--- src/rtl/uart_pkg.sv ---
// Shared UART definitions: FSM state encoding, parity modes and baud divisor helper.
package uart_pkg;

  localparam int unsigned DATA_W   = 8;
  localparam int unsigned SC_W     = 4;
  localparam int unsigned BITCNT_W = 3;

  localparam logic PARITY_EVEN = 1'b0;
  localparam logic PARITY_ODD  = 1'b1;

  typedef enum logic [2:0] {
    IDLE   = 3'd0,
    START  = 3'd1,
    DATA   = 3'd2,
    PARITY = 3'd3,
    STOP   = 3'd4,
    BREAK  = 3'd5
  } rx_state_e;

  function automatic int unsigned calc_div(input int unsigned clk_freq,
                                           input int unsigned baud_rate,
                                           input int unsigned oversample);
    return clk_freq / (baud_rate * oversample);
  endfunction

endpackage

--- src/rtl/uart_baud_tick.sv ---
// Oversample tick generator: counts 0..DIV-1 while enabled, one-cycle tick at DIV-1.
module uart_baud_tick #(
  parameter int unsigned DIV = 325
) (
  input  logic clk,
  input  logic rstn,
  input  logic en,
  output logic tick_c
);

  localparam int unsigned CW = (DIV > 1) ? $clog2(DIV) : 1;

  logic [CW-1:0] cnt_q, cnt_d;

  always_comb begin
    cnt_d  = '0;
    tick_c = 1'b0;
    if (en) begin
      if (cnt_q == CW'(DIV - 1)) begin
        tick_c = 1'b1;
      end else begin
        cnt_d = cnt_q + CW'(1);
      end
    end
  end

  always_ff @(posedge clk) begin
    if (!rstn) cnt_q <= '0;
    else       cnt_q <= cnt_d;
  end

endmodule

--- src/rtl/uart_rx_core.sv ---
// 16x oversampled UART receiver: start, 8 data LSB first, parity, stop.
// RX_MAJORITY_VOTE_EN: 2-of-3 vote over samples 6,7,8 instead of a single sample at 7.
module uart_rx_core
  import uart_pkg::*;
#(
  parameter int unsigned CLK_FREQ   = 50_000_000,
  parameter int unsigned BAUD_RATE  = 9600,
  parameter int unsigned OVERSAMPLE = 16
) (
  input  logic              clk,
  input  logic              rstn,
  input  logic              rx_line,
  input  logic              parity_mode,
  output logic [DATA_W-1:0] rx_data,
  output logic              rx_valid,
  output logic              parity_err,
  output logic              frame_err,
  output logic              rx_busy
);

  localparam int unsigned DIV       = calc_div(CLK_FREQ, BAUD_RATE, OVERSAMPLE);
  localparam int unsigned DECIDE_SC = 8;

`ifdef RX_MAJORITY_VOTE_EN
  localparam int unsigned SAMP_W = 2;
`else
  localparam int unsigned SAMP_W = 1;
`endif

  logic                sync1_q, rxs_q;
  rx_state_e           state_q, state_d;
  logic [SC_W-1:0]     sc_q, sc_d;
  logic [BITCNT_W-1:0] bit_cnt_q, bit_cnt_d;
  logic [DATA_W-1:0]   shreg_q, shreg_d;
  logic [SAMP_W-1:0]   samp_q, samp_d;
  logic                mode_q, mode_d;
  logic                perr_q, perr_d;
  logic [DATA_W-1:0]   rx_data_q, rx_data_d;
  logic                rx_valid_q, rx_valid_d;
  logic                parity_err_q, parity_err_d;
  logic                frame_err_q, frame_err_d;
  logic                busy_q, busy_d;
  logic                tick_c, decide_c, bit_val_c;

  uart_baud_tick #(.DIV(DIV)) u_tick (
    .clk    (clk),
    .rstn   (rstn),
    .en     (state_q != IDLE),
    .tick_c (tick_c)
  );

  // Bits are resolved at the sc=8 tick in both builds so timing never depends on the vote option.
  assign decide_c = tick_c && (sc_q == SC_W'(DECIDE_SC));

`ifdef RX_MAJORITY_VOTE_EN
  assign bit_val_c = (samp_q[1] & samp_q[0]) | (samp_q[1] & rxs_q) | (samp_q[0] & rxs_q);
`else
  assign bit_val_c = samp_q[0];
`endif

  always_comb begin
    state_d      = state_q;
    sc_d         = sc_q;
    bit_cnt_d    = bit_cnt_q;
    shreg_d      = shreg_q;
    samp_d       = samp_q;
    mode_d       = mode_q;
    perr_d       = perr_q;
    rx_data_d    = rx_data_q;
    rx_valid_d   = 1'b0;
    parity_err_d = parity_err_q;
    frame_err_d  = frame_err_q;

    if (tick_c) begin
      sc_d   = sc_q + SC_W'(1);
      samp_d = SAMP_W'({samp_q, rxs_q});
    end

    case (state_q)
      IDLE: begin
        sc_d = '0;
        if (!rxs_q) begin
          state_d = START;
          mode_d  = parity_mode;
        end
      end
      START: begin
        if (decide_c) begin
          bit_cnt_d = '0;
          state_d   = bit_val_c ? IDLE : DATA;
        end
      end
      DATA: begin
        if (decide_c) begin
          shreg_d   = {bit_val_c, shreg_q[DATA_W-1:1]};
          bit_cnt_d = bit_cnt_q + BITCNT_W'(1);
          if (bit_cnt_q == BITCNT_W'(DATA_W - 1)) state_d = PARITY;
        end
      end
      PARITY: begin
        if (decide_c) begin
          perr_d  = ((^shreg_q) ^ bit_val_c) != mode_q;
          state_d = STOP;
        end
      end
      STOP: begin
        if (decide_c) begin
          rx_valid_d   = 1'b1;
          rx_data_d    = shreg_q;
          parity_err_d = perr_q;
          frame_err_d  = !bit_val_c;
          state_d      = bit_val_c ? IDLE : BREAK;
        end
      end
      BREAK: begin
        if (rxs_q) state_d = IDLE;
      end
      default: state_d = IDLE;
    endcase

    busy_d = (state_d != IDLE);
  end

  always_ff @(posedge clk) begin
    if (!rstn) begin
      sync1_q      <= 1'b1;
      rxs_q        <= 1'b1;
      state_q      <= IDLE;
      sc_q         <= '0;
      bit_cnt_q    <= '0;
      shreg_q      <= '0;
      samp_q       <= '0;
      mode_q       <= 1'b0;
      perr_q       <= 1'b0;
      rx_data_q    <= '0;
      rx_valid_q   <= 1'b0;
      parity_err_q <= 1'b0;
      frame_err_q  <= 1'b0;
      busy_q       <= 1'b0;
    end else begin
      sync1_q      <= rx_line;
      rxs_q        <= sync1_q;
      state_q      <= state_d;
      sc_q         <= sc_d;
      bit_cnt_q    <= bit_cnt_d;
      shreg_q      <= shreg_d;
      samp_q       <= samp_d;
      mode_q       <= mode_d;
      perr_q       <= perr_d;
      rx_data_q    <= rx_data_d;
      rx_valid_q   <= rx_valid_d;
      parity_err_q <= parity_err_d;
      frame_err_q  <= frame_err_d;
      busy_q       <= busy_d;
    end
  end

  assign rx_data    = rx_data_q;
  assign rx_valid   = rx_valid_q;
  assign parity_err = parity_err_q;
  assign frame_err  = frame_err_q;
  assign rx_busy    = busy_q;

endmodule

--- config.mk ---
export PLATFORM = asap7
export DESIGN_NAME = uart_rx_core
export DESIGN_NICKNAME = d
export VERILOG_FILES = /design/src/rtl/uart_pkg.sv /design/src/rtl/uart_baud_tick.sv /design/src/rtl/uart_rx_core.sv
export SDC_FILE = /design/constraint.sdc
export NUM_CORES = 1
export LEC_CHECK = 0
export BUFFER_PORTS_ARGS = -buffer_cell BUFx2_ASAP7_75t_R
export CAP_MARGIN = 20
export CORE_AREA = 1 1 8.5 14.2
export CORNER = BC
export DETAILED_ROUTE_END_ITERATION = 16
export DIE_AREA = 0 0 9.5 15.2
export HOLD_SLACK_MARGIN = 10.0
export PLACE_DENSITY = 0.56
export SLEW_MARGIN = 20
export SYNTH_ARGS = -nofsm -noshare
export SYNTH_HDL_FRONTEND = slang
export SYNTH_SLANG_ARGS = --single-unit
--- constraint.sdc ---
# times in ps, capacitances in fF
create_clock -name clk -period 290 [get_ports clk]
set_input_delay 29 -clock clk [delete_from_list [all_inputs] [get_ports clk]]
set_output_delay 29 -clock clk [all_outputs]
set_load 2 [all_outputs]
# Word level (Yosys, flattened, before mapping)
# Index checks and enable logic that the tools add are counted.
# W data, S select, Z words.
[classes]
add_sub_neg = 3
eq_ne = 11
n_mux = 16
bitwise = 4
n_reduce_logical = 15
[ops]
columns = ["cell", "count"]
rows = [
  ["$mux W3", 10],
  ["$pmux W3 S6", 1],
  ["$reduce_and A2 Y1", 5],
  ["$add A9 B1 Y9 const B", 1],
  ["$eq A3 B3 Y1 const B", 3],
  ["$eq A9 B9 Y1 const B", 1],
  ["$reduce_xor A8 Y1", 1],
  ["$eq A3 B2 Y1 const B", 2],
  ["$pmux W3 S2", 1],
  ["$reduce_bool A3 Y1", 2],
  ["$add A4 B1 Y4 const B", 1],
  ["$eq A4 B4 Y1 const B", 1],
  ["$ne A2 B2 Y1 const B", 2],
  ["$add A3 B1 Y3 const B", 1],
  ["$eq A3 B1 Y1 const B", 1],
  ["$logic_not A3 Y1", 1],
  ["$mux W1", 3],
  ["$not A1 Y1", 3],
  ["$reduce_and A3 Y1", 1],
  ["$reduce_or A3 Y1", 1],
  ["$mux W2", 1],
  ["$reduce_bool A2 Y1", 1],
  ["$reduce_or A2 Y1", 1],
  ["$logic_and A1 B1 Y1", 1],
  ["other kinds (3)", 3],
]
[word_totals]
reg_bits = 44
inputBits = 4
output_inout_bits = 12
elab_cells = 64

# Logic depth before layout (Yosys ltp)
[depth]
depth_word = 7
mapped_depth = 8
mapped_depth_nobuf = 6

# Modules after synthesis
# From an unflattened synthesis, not the netlist that was laid out.
[hier_totals]
hier_cells = 226
hier_area_um2 = 30.560
[modules_own_cells]
columns = ["mod", "n_inst", "cells_per_inst", "area_each_um2", "seq_area_each_um2"]
rows = [
  ["uart_rx_core", 1, 181, 24.465, 10.206],
  ["uart_baud_tick", 1, 45, 6.094, 2.624],
]

# Worst setup path before layout
# No wires, ideal clock.
[synth_timing]
path_kind = "reg2reg"
from = "register state_q[2]"
to = "register frame_err_q, in the netlist frame_err"
setup_time_ps = 15.2
t_arrival_ps = 214.0
required_ps = 274.8
setup_slack_ps = 60.7
stages_incl_launch_ff = 8
path_buffers = 1
synth_period_minus_slack_ps = 229.3
path_cell_list = "DFFHQNx1 AND3x2 OR4x1 OR3x1 OR4x1 BUFx6f NAND2x1 OA211x2"
[synth_between]
elab_chain_cells = 4
elab_cells_between_ends = 5
cone_classes = "1 x eq/ne; 1 x mux; 3 x reduce/logical"
[synth_rtl]
columns = ["item", "line_no", "source"]
rows = [
  ["start, declared", "uart_rx_core.sv:31", "rx_state_e state_q, state_d;"],
  ["start signal, assigned", "uart_rx_core.sv:143", "state_q <= state_d;"],
  ["$reduce_bool A3 Y1", "uart_rx_core.sv:48", ".en (state_q != IDLE),"],
  ["$mux W1", "uart_baud_tick.sv:18", "if (en) begin"],
  ["$logic_and A1 B1 Y1", "uart_rx_core.sv:53", "assign decide_c = tick_c && (sc_q == SC_W'(DECIDE_SC));"],
  ["$reduce_and A2 Y1 (no line) (*)", "--", ""],
  ["end signal, assigned", "uart_rx_core.sv:153", "frame_err_q <= frame_err_d;"],
  ["end, declared", "uart_rx_core.sv:41", "logic frame_err_q, frame_err_d;"],
]
# Mark *: on every way between the ends. The rest lies on a longest branch, timed or not.
# A chain may end at the register's enable or synchronous reset.

# Worst setup path in the final report
[layout_timing]
from = "register state_q[1]"
to = "register rx_data_q[1], in the netlist rx_data[1]"
[layout_between]
elab_chain_cells = 4
elab_cells_between_ends = 5
cone_classes = "1 x eq/ne; 1 x mux; 3 x reduce/logical"
[layout_rtl]
columns = ["item", "line_no", "source"]
rows = [
  ["$reduce_bool A3 Y1", "uart_rx_core.sv:48", ""],
  ["$mux W1", "uart_baud_tick.sv:18", ""],
  ["$logic_and A1 B1 Y1", "uart_rx_core.sv:53", ""],
  ["$reduce_and A2 Y1 (no line) (*)", "--", ""],
  ["end signal, assigned", "uart_rx_core.sv:150", "rx_data_q <= rx_data_d;"],
  ["end, declared", "uart_rx_core.sv:38", "logic [DATA_W-1:0] rx_data_q, rx_data_d;"],
]
# Marks and branches as above.

==> metrics.md <==
| Metric | Value |
|---|---|
| Share of layout cells above drive strength 1 | `36.63%` |
| Pre-antenna DRT Iters | `3` |
| Syn Area/Cell | `0.1318 um2` |
| Min Tclk post-route | `~240 ps` |
| 1st-iter DRT viols | `30` |
| Area of the die | `about 140 um2` |
| DRT antenna net count | `0` |
| Initial Utilization | `30.43%` |
| Seq/Total Area, Yosys | `between 40% and 50%` |
| Core Area | `96.58 um2` |
| DIE HEIGHT | `15.20 um` |
| RSZ-0062 raised after global routing | `false` |
| Post-synth top area share | `43.65%` |
| Clock root buffer | `BUFx4` |
| Layout Cells excl Fill | `339` |
| Worst path arrival time | `276 ps` |
| First-pass GRT wire length | `approximately 740 um` |
| R2R cell count | `7` |
| FF-to-FF End | `rx_data[1]` |
| Worst-margin pin slew | `81.98 ps` |
| Post-synth ARST share | `0%` |
| Clk_skew | `2.437 ps` |
| GRT Residual Overflow | `0` |
| Synth area leaders | `DFFHQNx1 44%, OA211x2 9.9%, NAND2x1 7.4%` |
| CP required | `approximately 330 ps` |
| Largest net degree at the start of global routing | `31` |
| Placer Congestion | `0.5155` |
| Status | `complete, no violations` |
| PwrDens | `~12000 mW/mm2` |
| Clk slew on worst S/H paths | `18 ps` |
| Post-CTS sizing | `0` |
| DPL Wire Length | `330.5 um` |
| Critical Path End Type | `register` |
| Clock Power Share | `roughly 38%` |
| Slew Limit Fails | `0` |
| Worst Hold Path EP | `rxs_q` |
| # Post-CTS Setup Buffers | `0` |
| Power Internal | `0.3070 mW` |
| I/O Buffers | `15` |
| I/O pin count | `16` |
| Drc violations | `0` |
| Peak supply drop | `2959 uV` |
| Hold Crit Depth | `2` |
| Slew headroom | `74.38%` |
| Combinational Power Share | `3.6%` |
| Mapped Cells | `223` |
| #FFs+latches synth | `44` |
| Mapped Area | `29.39 um2` |
| Pre-CTS WS | `49.00 ps` |
| Slowest-stage cell, CP | `DFFHQNx1` |
| CTS sink count | `44` |
| Worst Path Class, Setup | `register to register` |
| Placed cell count | `328` |
| Post-Syn Nets | `227` |
| CTS Buf Count | `5` |
| Final WS setup | `49.37 ps` |
| Setup violation total in the final timing report | `0` |
| Crit path largest cell delay | `50 ps` |
| Vias per cell | `between 5 and 6` |
| Final WL | `446 um` |
| Worst-skew pair later-pin latency | `roughly 43 ps` |
| Hold path start | `rstn` |
| P_sw | `0.08391 mW` |
| Antenna fix cells | `0` |
| Maximum clock path buffer count | `2` |
| Crit. Startpoint | `state_q[1]` |
| Tightest Hold Check Type | `primary input to register` |
| TritonCTS clock tree | `built` |
| P_leak | `21.50 nW` |
| Cell accounting for the most synthesized area | `DFFHQNx1` |
| Fmax | `4.156 GHz` |
| Number of library cell types mapped by synthesis | `27` |
| Total Routing Usage GR | `just over 4%` |
| YS warnings | `1` |
| Die X | `9.500 um` |
| Vias after detailed routing | `1842` |
| Pwr Total | `~0.39 mW` |
| Startpoint Class | `register` |
| Htree depth | `2` |
| Sw frac | `21.47%` |
| Drt wl/cell | `1.316 um` |
| Vias in the first global route | `1760` |
| Final period util | `82.98%` |
| Row count | `48` |
| Synth cell count leaders | `44 x DFFHQNx1, 32 x INVx1, 25 x NAND2x1, 25 x OA211x2, 12 x AND3x1` |
| Crit Path Max Fanout | `21` |
| CP Cell Sequence | `AND3x2 > OR4x1 > OR3x1 > OR4x1 > BUFx3 > NAND2x1 > OA211x2` |
| Crit path top cell by count | `OR4x1` |
| Main synth FF type | `DFFHQNx1` |
| Worst flop-to-flop path startpoint | `state_q[1]` |
| Setup TNS | `0 ps` |
| Setup slack, reg-to-reg | `49 ps` |
| Top-count cell post-synth | `DFFHQNx1` |
| Fin. Hold Viols | `0` |
| Total of max-cap violations | `0` |
| Synth-to-Final Area Change | `15.28%` |
| Nets | `246` |
| Flop pwr share | `around three fifths` |
logic make-up after synthesis:
logic type	synth area share (%)
adders and majority gates	0.4464
buffers and inverters	7.688
DFF	43.65
AOI/OAI and AO/OA	16.37
xor gates and xnor gates	7.639
and+or+nand+nor	24.21
worst max-delay path: cells and delay by family (launching register included):
| kind | cells | cell delay, ps |
|---|---|---|
| simple gates | 5 | 130 |
| buf+inv | 1 | 28 |
| compound gates | 1 | 20 |
| flops | 1 | 50 |
layout make-up:
type	instances	area, um2
clock buffer	7	0.8165
clock inverter	1	0.07290
inverter	32	1.400
timing repair buffer	22	1.662
fill	469	62.69
multi-input combinational	137	14.30
tap	96	2.799
sequential	44	12.83
worst max path at each step:
stage                        end  slack [ps]  cells after the start
global placement      rx_data[7]          51                      7
finish                rx_data[1]          49                      7
floorplan              frame_err          61                      7
global route        bit_cnt_q[2]          42                      7
detailed placement    rx_data[0]          49                      7
CTS                   rx_data[0]          51                      7
flip-flops by register name, indices dropped and copies added, names as in the netlist, 3 cells and up:
name          cells
bit_cnt_q         3
rx_data           8
sc_q              4
shreg_q           8
state_q           3
u_tick.cnt_q      9
through the flow:
step,area [um2],hold slack [ps],utilization [%]
floorplan,29.39,30.38,-
global placement,32.78,30.59,33.94
detailed placement,32.78,30.84,33.94
CTS,33.88,13.35,35.08
global route,33.88,13.70,35.08
finish,33.88,12.98,35.08
layout by cell type, fill, tap and decap left out, types with 8 or more instances in the layout:
| cell type | Yosys | routed |
|---|---|---|
| OR3x1 | 8 | 8 |
| AND3x1 | 12 | 12 |
| AND2x2 | 10 | 10 |
| INVx1 | 32 | 32 |
| NAND2x1 | 25 | 25 |
| OA211x2 | 25 | 25 |
| XNOR2x2 | 10 | 10 |
| AO21x1 | 11 | 11 |
| DFFHQNx1 | 44 | 44 |
| BUFx2 | 7 | 19 |
metal layers:
metal | share of wire (%) | vias up | wire [um] | global-route usage [%]
M3 | 54 | 45 | 243 | 9.256
M2 | 37 | 997 | 164 | 6.900
M5 | 3.6 | 0 | 16 | 1.905
M1 | - | 786 | - | -
M7 | 0 | - | 0 | 0
M4 | 4.5 | 14 | 20 | 1.408
M6 | 0 | 0 | 0 | 0
what timing repair did:
item                                    4_1_cts  5_1_grt
endpoints found under the setup margin        0        0
endpoints found under the hold margin         2        0
hold buffers                                  3        0
power groups by stage:
| stage | Combinational (mW) | Clock (mW) | Sequential (mW) |
|---|---|---|---|
| 4_1_cts | 0.0142 | 0.150 | 0.230 |
| 3_5_place_dp | 0.0133 | 0 | 0.239 |
| 6_report | 0.0141 | 0.146 | 0.230 |
| 3_3_place_gp | 0.0134 | 0 | 0.239 |
| 2_1_floorplan | 0.0118 | 0 | 0.239 |
| 5_1_grt | 0.0149 | 0.156 | 0.230 |
No activity file was read; power rests on OpenSTA's default activity.
